`src/rtl/muldiv_unit_pkg.sv`:
```
// Shared definitions for the M-extension multiply/divide unit: funct3 and opcode
// encodings, the handshake FSM state type and the illegal W-variant combinations.
package muldiv_unit_pkg;

    typedef enum logic [2:0] {
        F3Mul    = 3'd0,
        F3Mulh   = 3'd1,
        F3Mulhsu = 3'd2,
        F3Mulhu  = 3'd3,
        F3Div    = 3'd4,
        F3Divu   = 3'd5,
        F3Rem    = 3'd6,
        F3Remu   = 3'd7
    } funct3_m_e;

    typedef enum logic [6:0] {
        OpcOp   = 7'b0110011,
        OpcOp32 = 7'b0111011
    } opcode_e;

    typedef enum logic [1:0] {
        StIdle,
        StBusy,
        StDone
    } muldiv_state_e;

    // One bit per funct3: set where the W form does not exist (MULH, MULHSU, MULHU).
    localparam logic [7:0] WordIllegalMask = 8'b0000_1110;

    function automatic logic word_illegal(logic [2:0] funct3);
        return WordIllegalMask[funct3];
    endfunction

endpackage

```
`src/rtl/muldiv_iter.sv`:
```
// Iterative radix-2 datapath: shift-add multiply, restoring divide, sign fix-up
// and the special-case bypass for divide-by-zero and signed overflow.
module muldiv_iter
    import muldiv_unit_pkg::*;
#(
    parameter int unsigned XLEN = 32
) (
    input  logic            clk,
    input  logic            rst_n,
    input  logic            clear,
    input  logic            start,
    input  logic [2:0]      funct3,
    input  logic            word,
    input  logic [XLEN-1:0] a,
    input  logic [XLEN-1:0] b,
    output logic            idle,
    output logic [XLEN-1:0] result
);

    localparam int unsigned CntW = $clog2(XLEN) + 1;

    function automatic logic [XLEN-1:0] sext32(logic [31:0] v);
        logic signed [31:0] s;
        s = v;
        return XLEN'(s);
    endfunction

    logic            word_eff, is_div, signed_a, signed_b, neg_a, neg_b;
    logic            b_zero, a_min, b_m1, overflow, special;
    logic [XLEN-1:0] a_s, a_z, b_s, b_z, mag_a, mag_b, special_res;

    logic [CntW-1:0]   cnt_q;
    logic [XLEN-1:0]   sh_q, opb_q, special_res_q;
    logic [2*XLEN-1:0] acc_q;
    logic              is_div_q, want_hi_q, want_rem_q, word_q, neg_q_q, neg_r_q, special_q;

    logic              msb, q_bit;
    logic [XLEN:0]     rem_sh, rem_sub;
    logic [2*XLEN-1:0] acc_mul, prod;
    logic [XLEN-1:0]   quo, rmd, raw;

    // Operand preparation at accept: magnitudes, signs and bypass detection.
    always_comb begin
        word_eff = (XLEN == 64) && word && !word_illegal(funct3);
        is_div   = funct3[2];
        signed_a = is_div ? !funct3[0] : (funct3 == F3Mulh || funct3 == F3Mulhsu);
        signed_b = is_div ? !funct3[0] : (funct3 == F3Mulh);
        a_s      = word_eff ? sext32(a[31:0]) : a;
        a_z      = word_eff ? XLEN'(a[31:0]) : a;
        b_s      = word_eff ? sext32(b[31:0]) : b;
        b_z      = word_eff ? XLEN'(b[31:0]) : b;
        neg_a    = signed_a && a_s[XLEN-1];
        neg_b    = signed_b && b_s[XLEN-1];
        mag_a    = signed_a ? (neg_a ? -a_s : a_s) : a_z;
        mag_b    = signed_b ? (neg_b ? -b_s : b_s) : b_z;
        b_zero   = (b_z == '0);
        a_min    = word_eff ? (a[31:0] == 32'h8000_0000) : (a == {1'b1, {(XLEN-1){1'b0}}});
        b_m1     = word_eff ? (b[31:0] == 32'hFFFF_FFFF) : (b == '1);
        overflow = is_div && signed_a && a_min && b_m1;
        special  = is_div && (b_zero || overflow);
        special_res = '0;
        if (b_zero) begin
            special_res = funct3[1] ? a_s : '1;
        end else if (overflow) begin
            special_res = funct3[1] ? '0 : a_s;
        end
    end

    // One iteration step plus the final sign fix-up and result selection.
    always_comb begin
        msb     = word_q ? sh_q[31] : sh_q[XLEN-1];
        rem_sh  = {acc_q[XLEN-1:0], msb};
        rem_sub = rem_sh - {1'b0, opb_q};
        q_bit   = !rem_sub[XLEN];
        acc_mul = {acc_q[2*XLEN-2:0], 1'b0} + (msb ? {{XLEN{1'b0}}, opb_q} : '0);
        prod    = neg_q_q ? -acc_q : acc_q;
        quo     = neg_q_q ? -sh_q : sh_q;
        rmd     = neg_r_q ? -acc_q[XLEN-1:0] : acc_q[XLEN-1:0];
        if (is_div_q) begin
            raw = want_rem_q ? rmd : quo;
        end else begin
            raw = want_hi_q ? prod[2*XLEN-1:XLEN] : prod[XLEN-1:0];
        end
        if (special_q) begin
            result = special_res_q;
        end else begin
            result = word_q ? sext32(raw[31:0]) : raw;
        end
        idle = (cnt_q == '0);
    end

    always_ff @(posedge clk or negedge rst_n) begin
        if (!rst_n) begin
            cnt_q         <= '0;
            sh_q          <= '0;
            opb_q         <= '0;
            acc_q         <= '0;
            special_res_q <= '0;
            is_div_q      <= 1'b0;
            want_hi_q     <= 1'b0;
            want_rem_q    <= 1'b0;
            word_q        <= 1'b0;
            neg_q_q       <= 1'b0;
            neg_r_q       <= 1'b0;
            special_q     <= 1'b0;
        end else if (clear) begin
            cnt_q     <= '0;
            special_q <= 1'b0;
        end else if (start) begin
            cnt_q         <= special ? '0 : (word_eff ? CntW'(32) : CntW'(XLEN));
            sh_q          <= mag_a;
            opb_q         <= mag_b;
            acc_q         <= '0;
            special_res_q <= special_res;
            special_q     <= special;
            is_div_q      <= is_div;
            want_hi_q     <= !is_div && (funct3[1:0] != 2'b00);
            want_rem_q    <= funct3[1];
            word_q        <= word_eff;
            neg_q_q       <= neg_a ^ neg_b;
            neg_r_q       <= neg_a;
        end else if (cnt_q != '0) begin
            cnt_q <= cnt_q - CntW'(1);
            if (is_div_q) begin
                acc_q <= {{XLEN{1'b0}}, (q_bit ? rem_sub[XLEN-1:0] : rem_sh[XLEN-1:0])};
                sh_q  <= {sh_q[XLEN-2:0], q_bit};
            end else begin
                acc_q <= acc_mul;
                sh_q  <= {sh_q[XLEN-2:0], 1'b0};
            end
        end
    end

endmodule

```
`src/rtl/muldiv_unit.sv`:
```
// M-extension multiply/divide unit: valid/ready handshake FSM around the
// iterative muldiv_iter datapath, with flush and pass-through tag.
module muldiv_unit
    import muldiv_unit_pkg::*;
#(
    parameter int unsigned XLEN  = 32,
    parameter int unsigned TAG_W = 5
) (
    input  logic             clk,
    input  logic             rst_n,
    input  logic             flush,
    input  logic             in_valid,
    output logic             in_ready,
    input  logic [2:0]       in_funct3,
    input  logic             in_word,
    input  logic [XLEN-1:0]  in_a,
    input  logic [XLEN-1:0]  in_b,
    input  logic [TAG_W-1:0] in_tag,
    output logic             out_valid,
    input  logic             out_ready,
    output logic [XLEN-1:0]  out_result,
    output logic [TAG_W-1:0] out_tag
);

    muldiv_state_e    state_q;
    logic [TAG_W-1:0] tag_q, out_tag_q;
    logic [XLEN-1:0]  out_result_q;
    logic             accept, iter_idle;
    logic [XLEN-1:0]  iter_result;

    // Flush wins over a simultaneous accept.
    assign accept = in_valid && (state_q == StIdle) && !flush;

    muldiv_iter #(
        .XLEN(XLEN)
    ) u_iter (
        .clk    (clk),
        .rst_n  (rst_n),
        .clear  (flush),
        .start  (accept),
        .funct3 (in_funct3),
        .word   (in_word),
        .a      (in_a),
        .b      (in_b),
        .idle   (iter_idle),
        .result (iter_result)
    );

    always_ff @(posedge clk or negedge rst_n) begin
        if (!rst_n) begin
            state_q      <= StIdle;
            tag_q        <= '0;
            out_tag_q    <= '0;
            out_result_q <= '0;
        end else if (flush) begin
            state_q <= StIdle;
        end else begin
            unique case (state_q)
                StIdle: begin
                    if (accept) begin
                        state_q <= StBusy;
                        tag_q   <= in_tag;
                    end
                end
                StBusy: begin
                    if (iter_idle) begin
                        state_q      <= StDone;
                        out_result_q <= iter_result;
                        out_tag_q    <= tag_q;
                    end
                end
                StDone: begin
                    if (out_ready) begin
                        state_q <= StIdle;
                    end
                end
                default: state_q <= StIdle;
            endcase
        end
    end

    assign in_ready   = (state_q == StIdle);
    assign out_valid  = (state_q == StDone);
    assign out_result = out_result_q;
    assign out_tag    = out_tag_q;

endmodule

```
`config.mk`:
```
export PLATFORM = asap7
export DESIGN_NAME = muldiv_unit
export DESIGN_NICKNAME = d
export VERILOG_FILES = /design/src/rtl/muldiv_unit_pkg.sv /design/src/rtl/muldiv_iter.sv /design/src/rtl/muldiv_unit.sv
export SDC_FILE = /design/constraint.sdc
export NUM_CORES = 1
export LEC_CHECK = 0
export BUFFER_PORTS_ARGS = -buffer_cell BUFx2_ASAP7_75t_R
export CORE_MARGIN = 1
export CORE_UTILIZATION = 45
export CORNER = BC
export CTS_CLUSTER_SIZE = 20
export DETAILED_ROUTE_END_ITERATION = 12
export PLACE_DENSITY_LB_ADDON = 0.12
export SKIP_CTS_REPAIR_TIMING = 1
export SYNTH_ARGS = -nofsm -noshare
export SYNTH_HDL_FRONTEND = slang
export SYNTH_SLANG_ARGS = --single-unit
```
`constraint.sdc`:
```
# times in ps, capacitances in fF
create_clock -name clk -period 570 [get_ports clk]
set_clock_uncertainty 5 [all_clocks]
set_input_delay 28.5 -clock clk [delete_from_list [all_inputs] [get_ports clk]]
set_output_delay 28.5 -clock clk [all_outputs]
set_load 2 [all_outputs]
```
==> results of run 1 <==
==> worst max-delay path: cells and delay by family, from the launching register on <==
kind / cells / cell delay (ps)
compound gates: 5 / 113
xor+xnor: 1 / 23
buf+inv: 1 / 35
flops: 1 / 81
simple gates: 4 / 163
==> final cells by class <==
type,instances,area (um^2)
tie cells,216,9.45
clock inverters,3,0.321
flip-flops and latches,216,81.9
well taps,251,7.32
fillers,3941,374
repair buffers,271,20.5
clock buffers,21,5.12
inverters,218,9.54
multi-input cells,2033,226
==> path summary, 6_finish.rpt <==
check / start / endpoint / slack (ps)
max reg2reg: u_iter.sh_q[31] / u_iter.acc_q[63] / 87
max: u_iter.sh_q[31] / u_iter.acc_q[63] / 87
min in group asynchronous: rst_n / out_result[22] / 16
min reg2reg: out_result[25] / out_result[25] / 34
min: in_a[12] / u_iter.special_res_q[12] / 1
max in group asynchronous: rst_n / u_iter.opb_q[8] / 410
==> per-stage QoR <==
stage	hold slack [ps]	instances	utilization [%]
final	1.10	3229	49.1
after global routing	-0.316	3229	49.1
after CTS	-36.7	3105	47.8
after detailed placement	33.8	3081	47.1
after global placement	33.8	3081	47.1
after floorplan	6.60	2905	-
==> synthesized netlist by cell type (all sizes together) (2+ instances only) <==
library cell	number
AND5	12
OA222	2
AOI221	2
OR4	68
OR2	65
XNOR2	250
OA31	10
OR3	130
MAJ	44
OA211	118
AND3	106
OAI22	11
AOI21	65
AOI211	14
AOI22	6
AO211	8
DFFASRHQN	216
AO22	6
NOR2	97
AO33	9
BUF	222
AO32	46
AO221	10
AO222	13
AND2	108
OA21	197
OA22	15
OR5	36
INV	218
XOR2	34
OAI21	46
AND4	57
NAND2	162
AO31	13
NOR3	8
AO21	262
==> metal layers <==
layer | GRT usage [%] | vias up
M1 | - | 9905
M2 | 32.4 | 15800
M3 | 25.6 | 1929
M4 | 3.18 | 112
M5 | 1.09 | 0
M6 | 0 | 0
M7 | 0 | -
==> kinds of logic after synthesis <==
kind of cell	share of synthesized area, %
AO/OA/AOI/OAI	28.9
AND/OR/NAND/NOR	23.4
buffers and inverters	7.76
XOR/XNOR	13.6
flip-flops	24.5
adder cells (fa/ha/maj)	1.79
other	0.0131
==> state kept, by name, summed over array words and instances, names as in the netlist <==
| signal | flops |
|---|---|
| u_iter.want_rem_q | 1 |
| out_tag | 5 |
| u_iter.is_div_q | 1 |
| out_result | 32 |
| u_iter.special_q | 1 |
| u_iter.acc_q | 64 |
| u_iter.neg_q_q | 1 |
| u_iter.special_res_q | 32 |
| u_iter.opb_q | 32 |
| tag_q | 5 |
| u_iter.want_hi_q | 1 |
| u_iter.sh_q | 32 |
| u_iter.cnt_q | 6 |
| u_iter.neg_r_q | 1 |
| state_q | 2 |
==> power breakdown <==
part	total (mW)	internal [mW]	switching, mW	leakage, nW
Sequential	1.21	0.759	0.455	24.2
Combinational	4.08	2.23	1.85	191
Clock	0.477	0.251	0.227	5.22
==> run_results.csv, run 1 <==
group,metric,value,unit
global_routing,grt_pass1_vias,22900,
timing,period_share,84.7,%
power,total_power,5.77,mW
clocking,cts_htree_levels,1,
clocking,root_buffer,"BUFx8",
clocking,tritoncts,"done",
route,drc_errors,0,
timing,setup-tns-final,0,ps
die,start_util,45.5,%
timing,postLayoutSetupSlackWorst,86.9,ps
finish,fin_area,361,um^2
timing,slew_headroom,28.0,%
hold_path,hp-class,"input pin to flip-flop",
worst_setup_path,cpMostUsedCell,"OR5x1",
worst_setup_path,worst-path-max-fanout,57,
route,routed-wl-m4,1050,um
synth,avgSynthCellArea,0.124,um^2
synth,ys.flop_type,"DFFASRHQNx1",
worst_setup_path,slowest_delay,81,ps
synth,async_flop_share,100,%
status,status,"completed",
timing,max_clock_freq,2.07,GHz
worst_setup_path,crit_path_end_kind,"flip-flop",
clocking,clk_latency,71,ps
worst_setup_path,cp_slowest_cell,"DFFASRHQNx1",
route,avgRoutedWirePerCell,2.99,um
clocking,cts_buffers,15,
synth,yosys.area.top_type_share,24.5,%
global_routing,grt_remaining_overflow,0,
finish,areaGrowthSynthToFinish,7.87,%
finish,final_cell_mix,"XNOR2x2, BUFx2, AO21x1",
timing,worst_pin_slew,230,ps
route,m2Wirelength,3810,um
clocking,path_clk_slew,18,ps
route,via_count,27700,
timing,hold_violations,0,
flow_run,drv_cap,0,
synth,ys_seq_area_share,24.5,%
synth,netlist_area,334,um^2
route,routed_wl,9660,um
worst_setup_path,r2r_cells,11,
route,firstDrtPassIters,4,
synth,yosysUniqueCellTypes,45,
power,power_density,16000,mW/mm^2
synth,synthTopCellsByArea,"DFFASRHQNx1, XNOR2x2, AO21x1",
route,dr.max_layer_used,"M5",
route,wl_m3,4700,um
worst_setup_path,criticalPathCategory,"flip-flop to flip-flop",
die,num_rows,100,
die,die_w,29.3,um
placement,pre_cts_ws,121,ps
die,core_area,735,um^2
route,viasPerCell,8.59,
placement,postPlaceCellArea,346,um^2
power,leakagePower,221,nW
global_routing,grt_pass1_wl,13900,um
finish,n_antenna_cell,0,
synth,ys_ff_latch,216,
global_routing,grt_max_degree,132,
finish,layout-drive-gt1-share,40.8,%
synth,yosysWarnings,1,
worst_setup_path,critPathArrivalTime,528,ps
route,drt_iter0_markers,803,
die,dieHeight,29.3,um
finish,layout.cells.most_common,"XNOR2x2",
synth,yosys.area.top_type,"DFFASRHQNx1",
timing,rsz0062_at_grt,"false",
global_routing,grt_usage,12.8,%
route,ant_nets,0,
timing,min_period,483,ps
worst_setup_path,path_cells,"BUFx6f, OR5x1, AO33x2, OR3x1, AOI21x1, AO211x2, AOI22x1, OR4x1, OR5x1, XNOR2x2, AO32x1",
worst_setup_path,worstPathRequired,615,ps
die,die_area,856,um^2
placement,hpwl,7060,um
placement,portBuffers,115,
timing,slew_violations,0,
clocking,clock_sinks,216,
finish,nNetsFinal,3050,
clocking,clockBufferDepth,3,
timing,setup_viol,0,
die,io-pin-count,117,
worst_setup_path,setup.worst_path.start_class,"flip-flop",
synth,synth_cells,2690,
hold_path,hold_depth,4,
placement,place_congestion,0.601,
power,ir_worst_vdd,4720,uV
No activity file was read; power rests on OpenSTA's default activity.
==> run 2: changes to the inputs <==
--- a/config.mk
+++ b/config.mk
@@ -5,6 +5,7 @@
 export SDC_FILE = /design/constraint.sdc
 export NUM_CORES = 1
 export LEC_CHECK = 0
+export ABC_AREA = 1
 export BUFFER_PORTS_ARGS = -buffer_cell BUFx2_ASAP7_75t_R
 export CORE_MARGIN = 1
 export CORE_UTILIZATION = 45
==> constraint.sdc (replaced) <==
# times in ps, capacitances in fF
create_clock -name clk -period 407 [get_ports clk]
set_clock_uncertainty 5 [all_clocks]
set_input_delay 20.35 -clock clk [delete_from_list [all_inputs] [get_ports clk]]
set_output_delay 20.35 -clock clk [all_outputs]
set_load 2 [all_outputs]
==> run 2 against run 1 <==
Net effect: the flow now finishes with violations (negative hold slack); worst setup slack worse by 60 ps; worst hold slack lost 3.4 ps; clock power is 57% higher; first-iteration DRC count is 37% lower; sequential power increased by 22%; maximum frequency is 27% higher; synthesized cell count is 20% higher; flip-flop and latch count did not move; final area increased by 15%; sequential share of layout area is 2.9 points lower; highest routed layer unchanged.
==> run_results.csv, run 2 <==
group,metric,value,unit
global_routing,grt_pass1_vias,26100,
placement,pre_cts_ws,43.7,ps
global_routing,grt_pass1_wl,15700,um
worst_setup_path,critPathArrivalTime,425,ps
clocking,clk_latency,73,ps
timing,min_period,380,ps
finish,largest_reg_flops,64,
die,core_area,821,um^2
global_routing,grt_max_degree,108,
timing,postLayoutSetupSlackWorst,26.8,ps
worst_setup_path,setup.worst_path.start_class,"flip-flop",
synth,avgSynthCellArea,0.115,um^2
worst_setup_path,worstPathRequired,451,ps
hold_path,hp-class,"input pin to async pin",
timing,slew_headroom,26.1,%
die,die_area,943,um^2
synth,synth_cells,3227,
timing,holdWs,-2.28,ps
timing,worst_pin_slew,237,ps
finish,layout.cells.most_common,"INVx1",
route,routed_wl,11100,um
clocking,cts_buffers,16,
global_routing,grt_usage,13.5,%
finish,nNetsFinal,3798,
worst_setup_path,worst-path-max-fanout,22,
die,io-pin-count,117,
die,start_util,45.2,%
timing,rsz0062_at_grt,"false",
synth,ys.flop_type,"DFFASRHQNx1",
synth,synthTopCellsByArea,"DFFASRHQNx1, NOR2x1, OAI21x1",
timing,max_clock_freq,2.63,GHz
synth,netlist_area,371,um^2
finish,regMostFlops,"u_iter.acc_q",
synth,ys_ff_latch,216,
route,ant_nets,0,
synth,yosysWarnings,1,
finish,final_cell_mix,"INVx1, NOR2x1, BUFx2",
synth,yosysUniqueCellTypes,44,
timing,slew_violations,0,
status,violations,"negative hold slack",
finish,layout-drive-gt1-share,28.5,%
synth,yosys.area.top_type_share,22.1,%
worst_setup_path,criticalPathCategory,"flip-flop to flip-flop",
die,dieHeight,30.7,um
clocking,clock_sinks,216,
synth,ys_seq_area_share,22.1,%
timing,setup_viol,0,
finish,n_antenna_cell,0,
timing,hold_violations,2,
clocking,cts_htree_levels,1,
clocking,tritoncts,"done",
placement,hpwl,8660,um
synth,synth_common_cells,"INVx1, NOR2x1, NAND2x1, AO21x1, OAI21x1",
die,num_rows,106,
synth,synth_most_common_cell,"INVx1",
route,firstDrtPassIters,5,
synth,yosys.area.top_type,"DFFASRHQNx1",
worst_setup_path,crit_path_end_kind,"flip-flop",
route,avgRoutedWirePerCell,2.78,um
global_routing,grt_remaining_overflow,0,
synth,async_flop_share,100,%
route,viasPerCell,7.76,
placement,portBuffers,115,
power,total_power,8.34,mW
power,leakagePower,240,nW
die,die_w,30.7,um
status,status,"finished, violations left",
power,ir_worst_vdd,6950,uV
route,drc_errors,0,
clocking,path_clk_slew,18,ps
finish,areaGrowthSynthToFinish,11.6,%
clocking,root_buffer,"BUFx8",
power,power_density,20200,mW/mm^2
timing,period_share,93.4,%
route,drt_iter0_markers,509,
placement,place_congestion,0.658,
timing,setup-tns-final,0,ps
route,via_count,31000,
flow_run,drv_cap,0,
clocking,clockBufferDepth,3,
[run 2: changes by cell type in the layout (fill, tap and decap cells not counted), sizes merged, moves of 118 or more]
cell,before,now
AOI21,65,242
BUF,292,448
INV,221,418
NAND2,162,336
NOR2,97,386
OAI21,46,253
OR3,130,12
XNOR2,250,36
[run 2: per-stage QoR]
| step | hold WS, ps | std cells | cell area, um^2 | utilization (%) |
|---|---|---|---|---|
| after global routing | -1.04 | 3994 | 414 | 50.4 |
| after CTS | -48.8 | 3739 | 395 | 48.2 |
| after detailed placement | 30.4 | 3712 | 389 | 47.3 |
| after floorplan | -1.55 | 3442 | 380 | - |
| after global placement | 30.2 | 3712 | 389 | 47.3 |
| final | -2.28 | 3994 | 414 | 50.4 |
[run 2: cells by family (layout without fill, tap and decap cells)]
group | count (synthesis) | in the layout | share of synthesized area, %
compound gates | 1035 | 1035 | 30.5
buf+inv | 582 | 868 | 8.69
flops | 216 | 216 | 22.1
simple gates | 1202 | 1202 | 30.6
fa+ha+maj | 16 | 16 | 0.586
xor+xnor | 175 | 175 | 7.57
other cells | 1 | 216 | 0.0118
[run 2: worst max-delay path: stages, from the launching register on]
cell and delay (ps):
DFFASRHQNx1 43, BUFx6f 20, BUFx3 39, NOR2x1 19
AND2x2 19, NOR2x1 18, NAND2x1 24, INVx1 11
AOI21x1 13, INVx1 9, AOI21x1 16, OAI21x1 15
OAI21x1 28, NOR2x2 21, XOR2x2 25, OAI21x1 8
[run 2: power breakdown]
part | internal [mW] | switching (mW) | total (mW) | leakage, nW
clock network | 0.407 | 0.341 | 0.748 | 6.15
logic | 2.59 | 3.53 | 6.12 | 210
registers | 1.05 | 0.432 | 1.48 | 23.8
total | 4.04 | 4.30 | 8.34 | 240
[run 2: cell type report]
type                    instances  area (um^2)
inverters                     415         18.4
tie cells                     216         9.45
fillers                      4532          407
flip-flops and latches        216         81.9
clock inverters                 5        0.962
well taps                     266         7.76
clock buffers                  22         5.80
repair buffers                426         32.8
multi-input cells            2428          257
[run 2: final timing paths]
| kind | from | endpoint | slack, ps | depth (start not counted) |
|---|---|---|---|---|
| worst max-delay path | u_iter.sh_q[31] | u_iter.acc_q[41] | 27 | 15 |
| worst min-delay path | rst_n | u_iter.special_res_q[18] | -2 | 5 |
| worst max register to register | u_iter.sh_q[31] | u_iter.acc_q[41] | 27 | 15 |
| worst min register to register | u_iter.special_res_q[8] | u_iter.special_res_q[8] | 34 | 1 |
| max in group asynchronous | rst_n | tag_q[3] | 323 | 5 |
| min in group clk | in_b[24] | u_iter.opb_q[24] | 0.5 | 6 |
[run 2: per-layer routing]
layer,wire (um),global-route usage [%]
M7,0,0
M6,0,0
M5,170,1.37
M4,1210,3.50
M3,5460,27.6
M2,4250,33.2
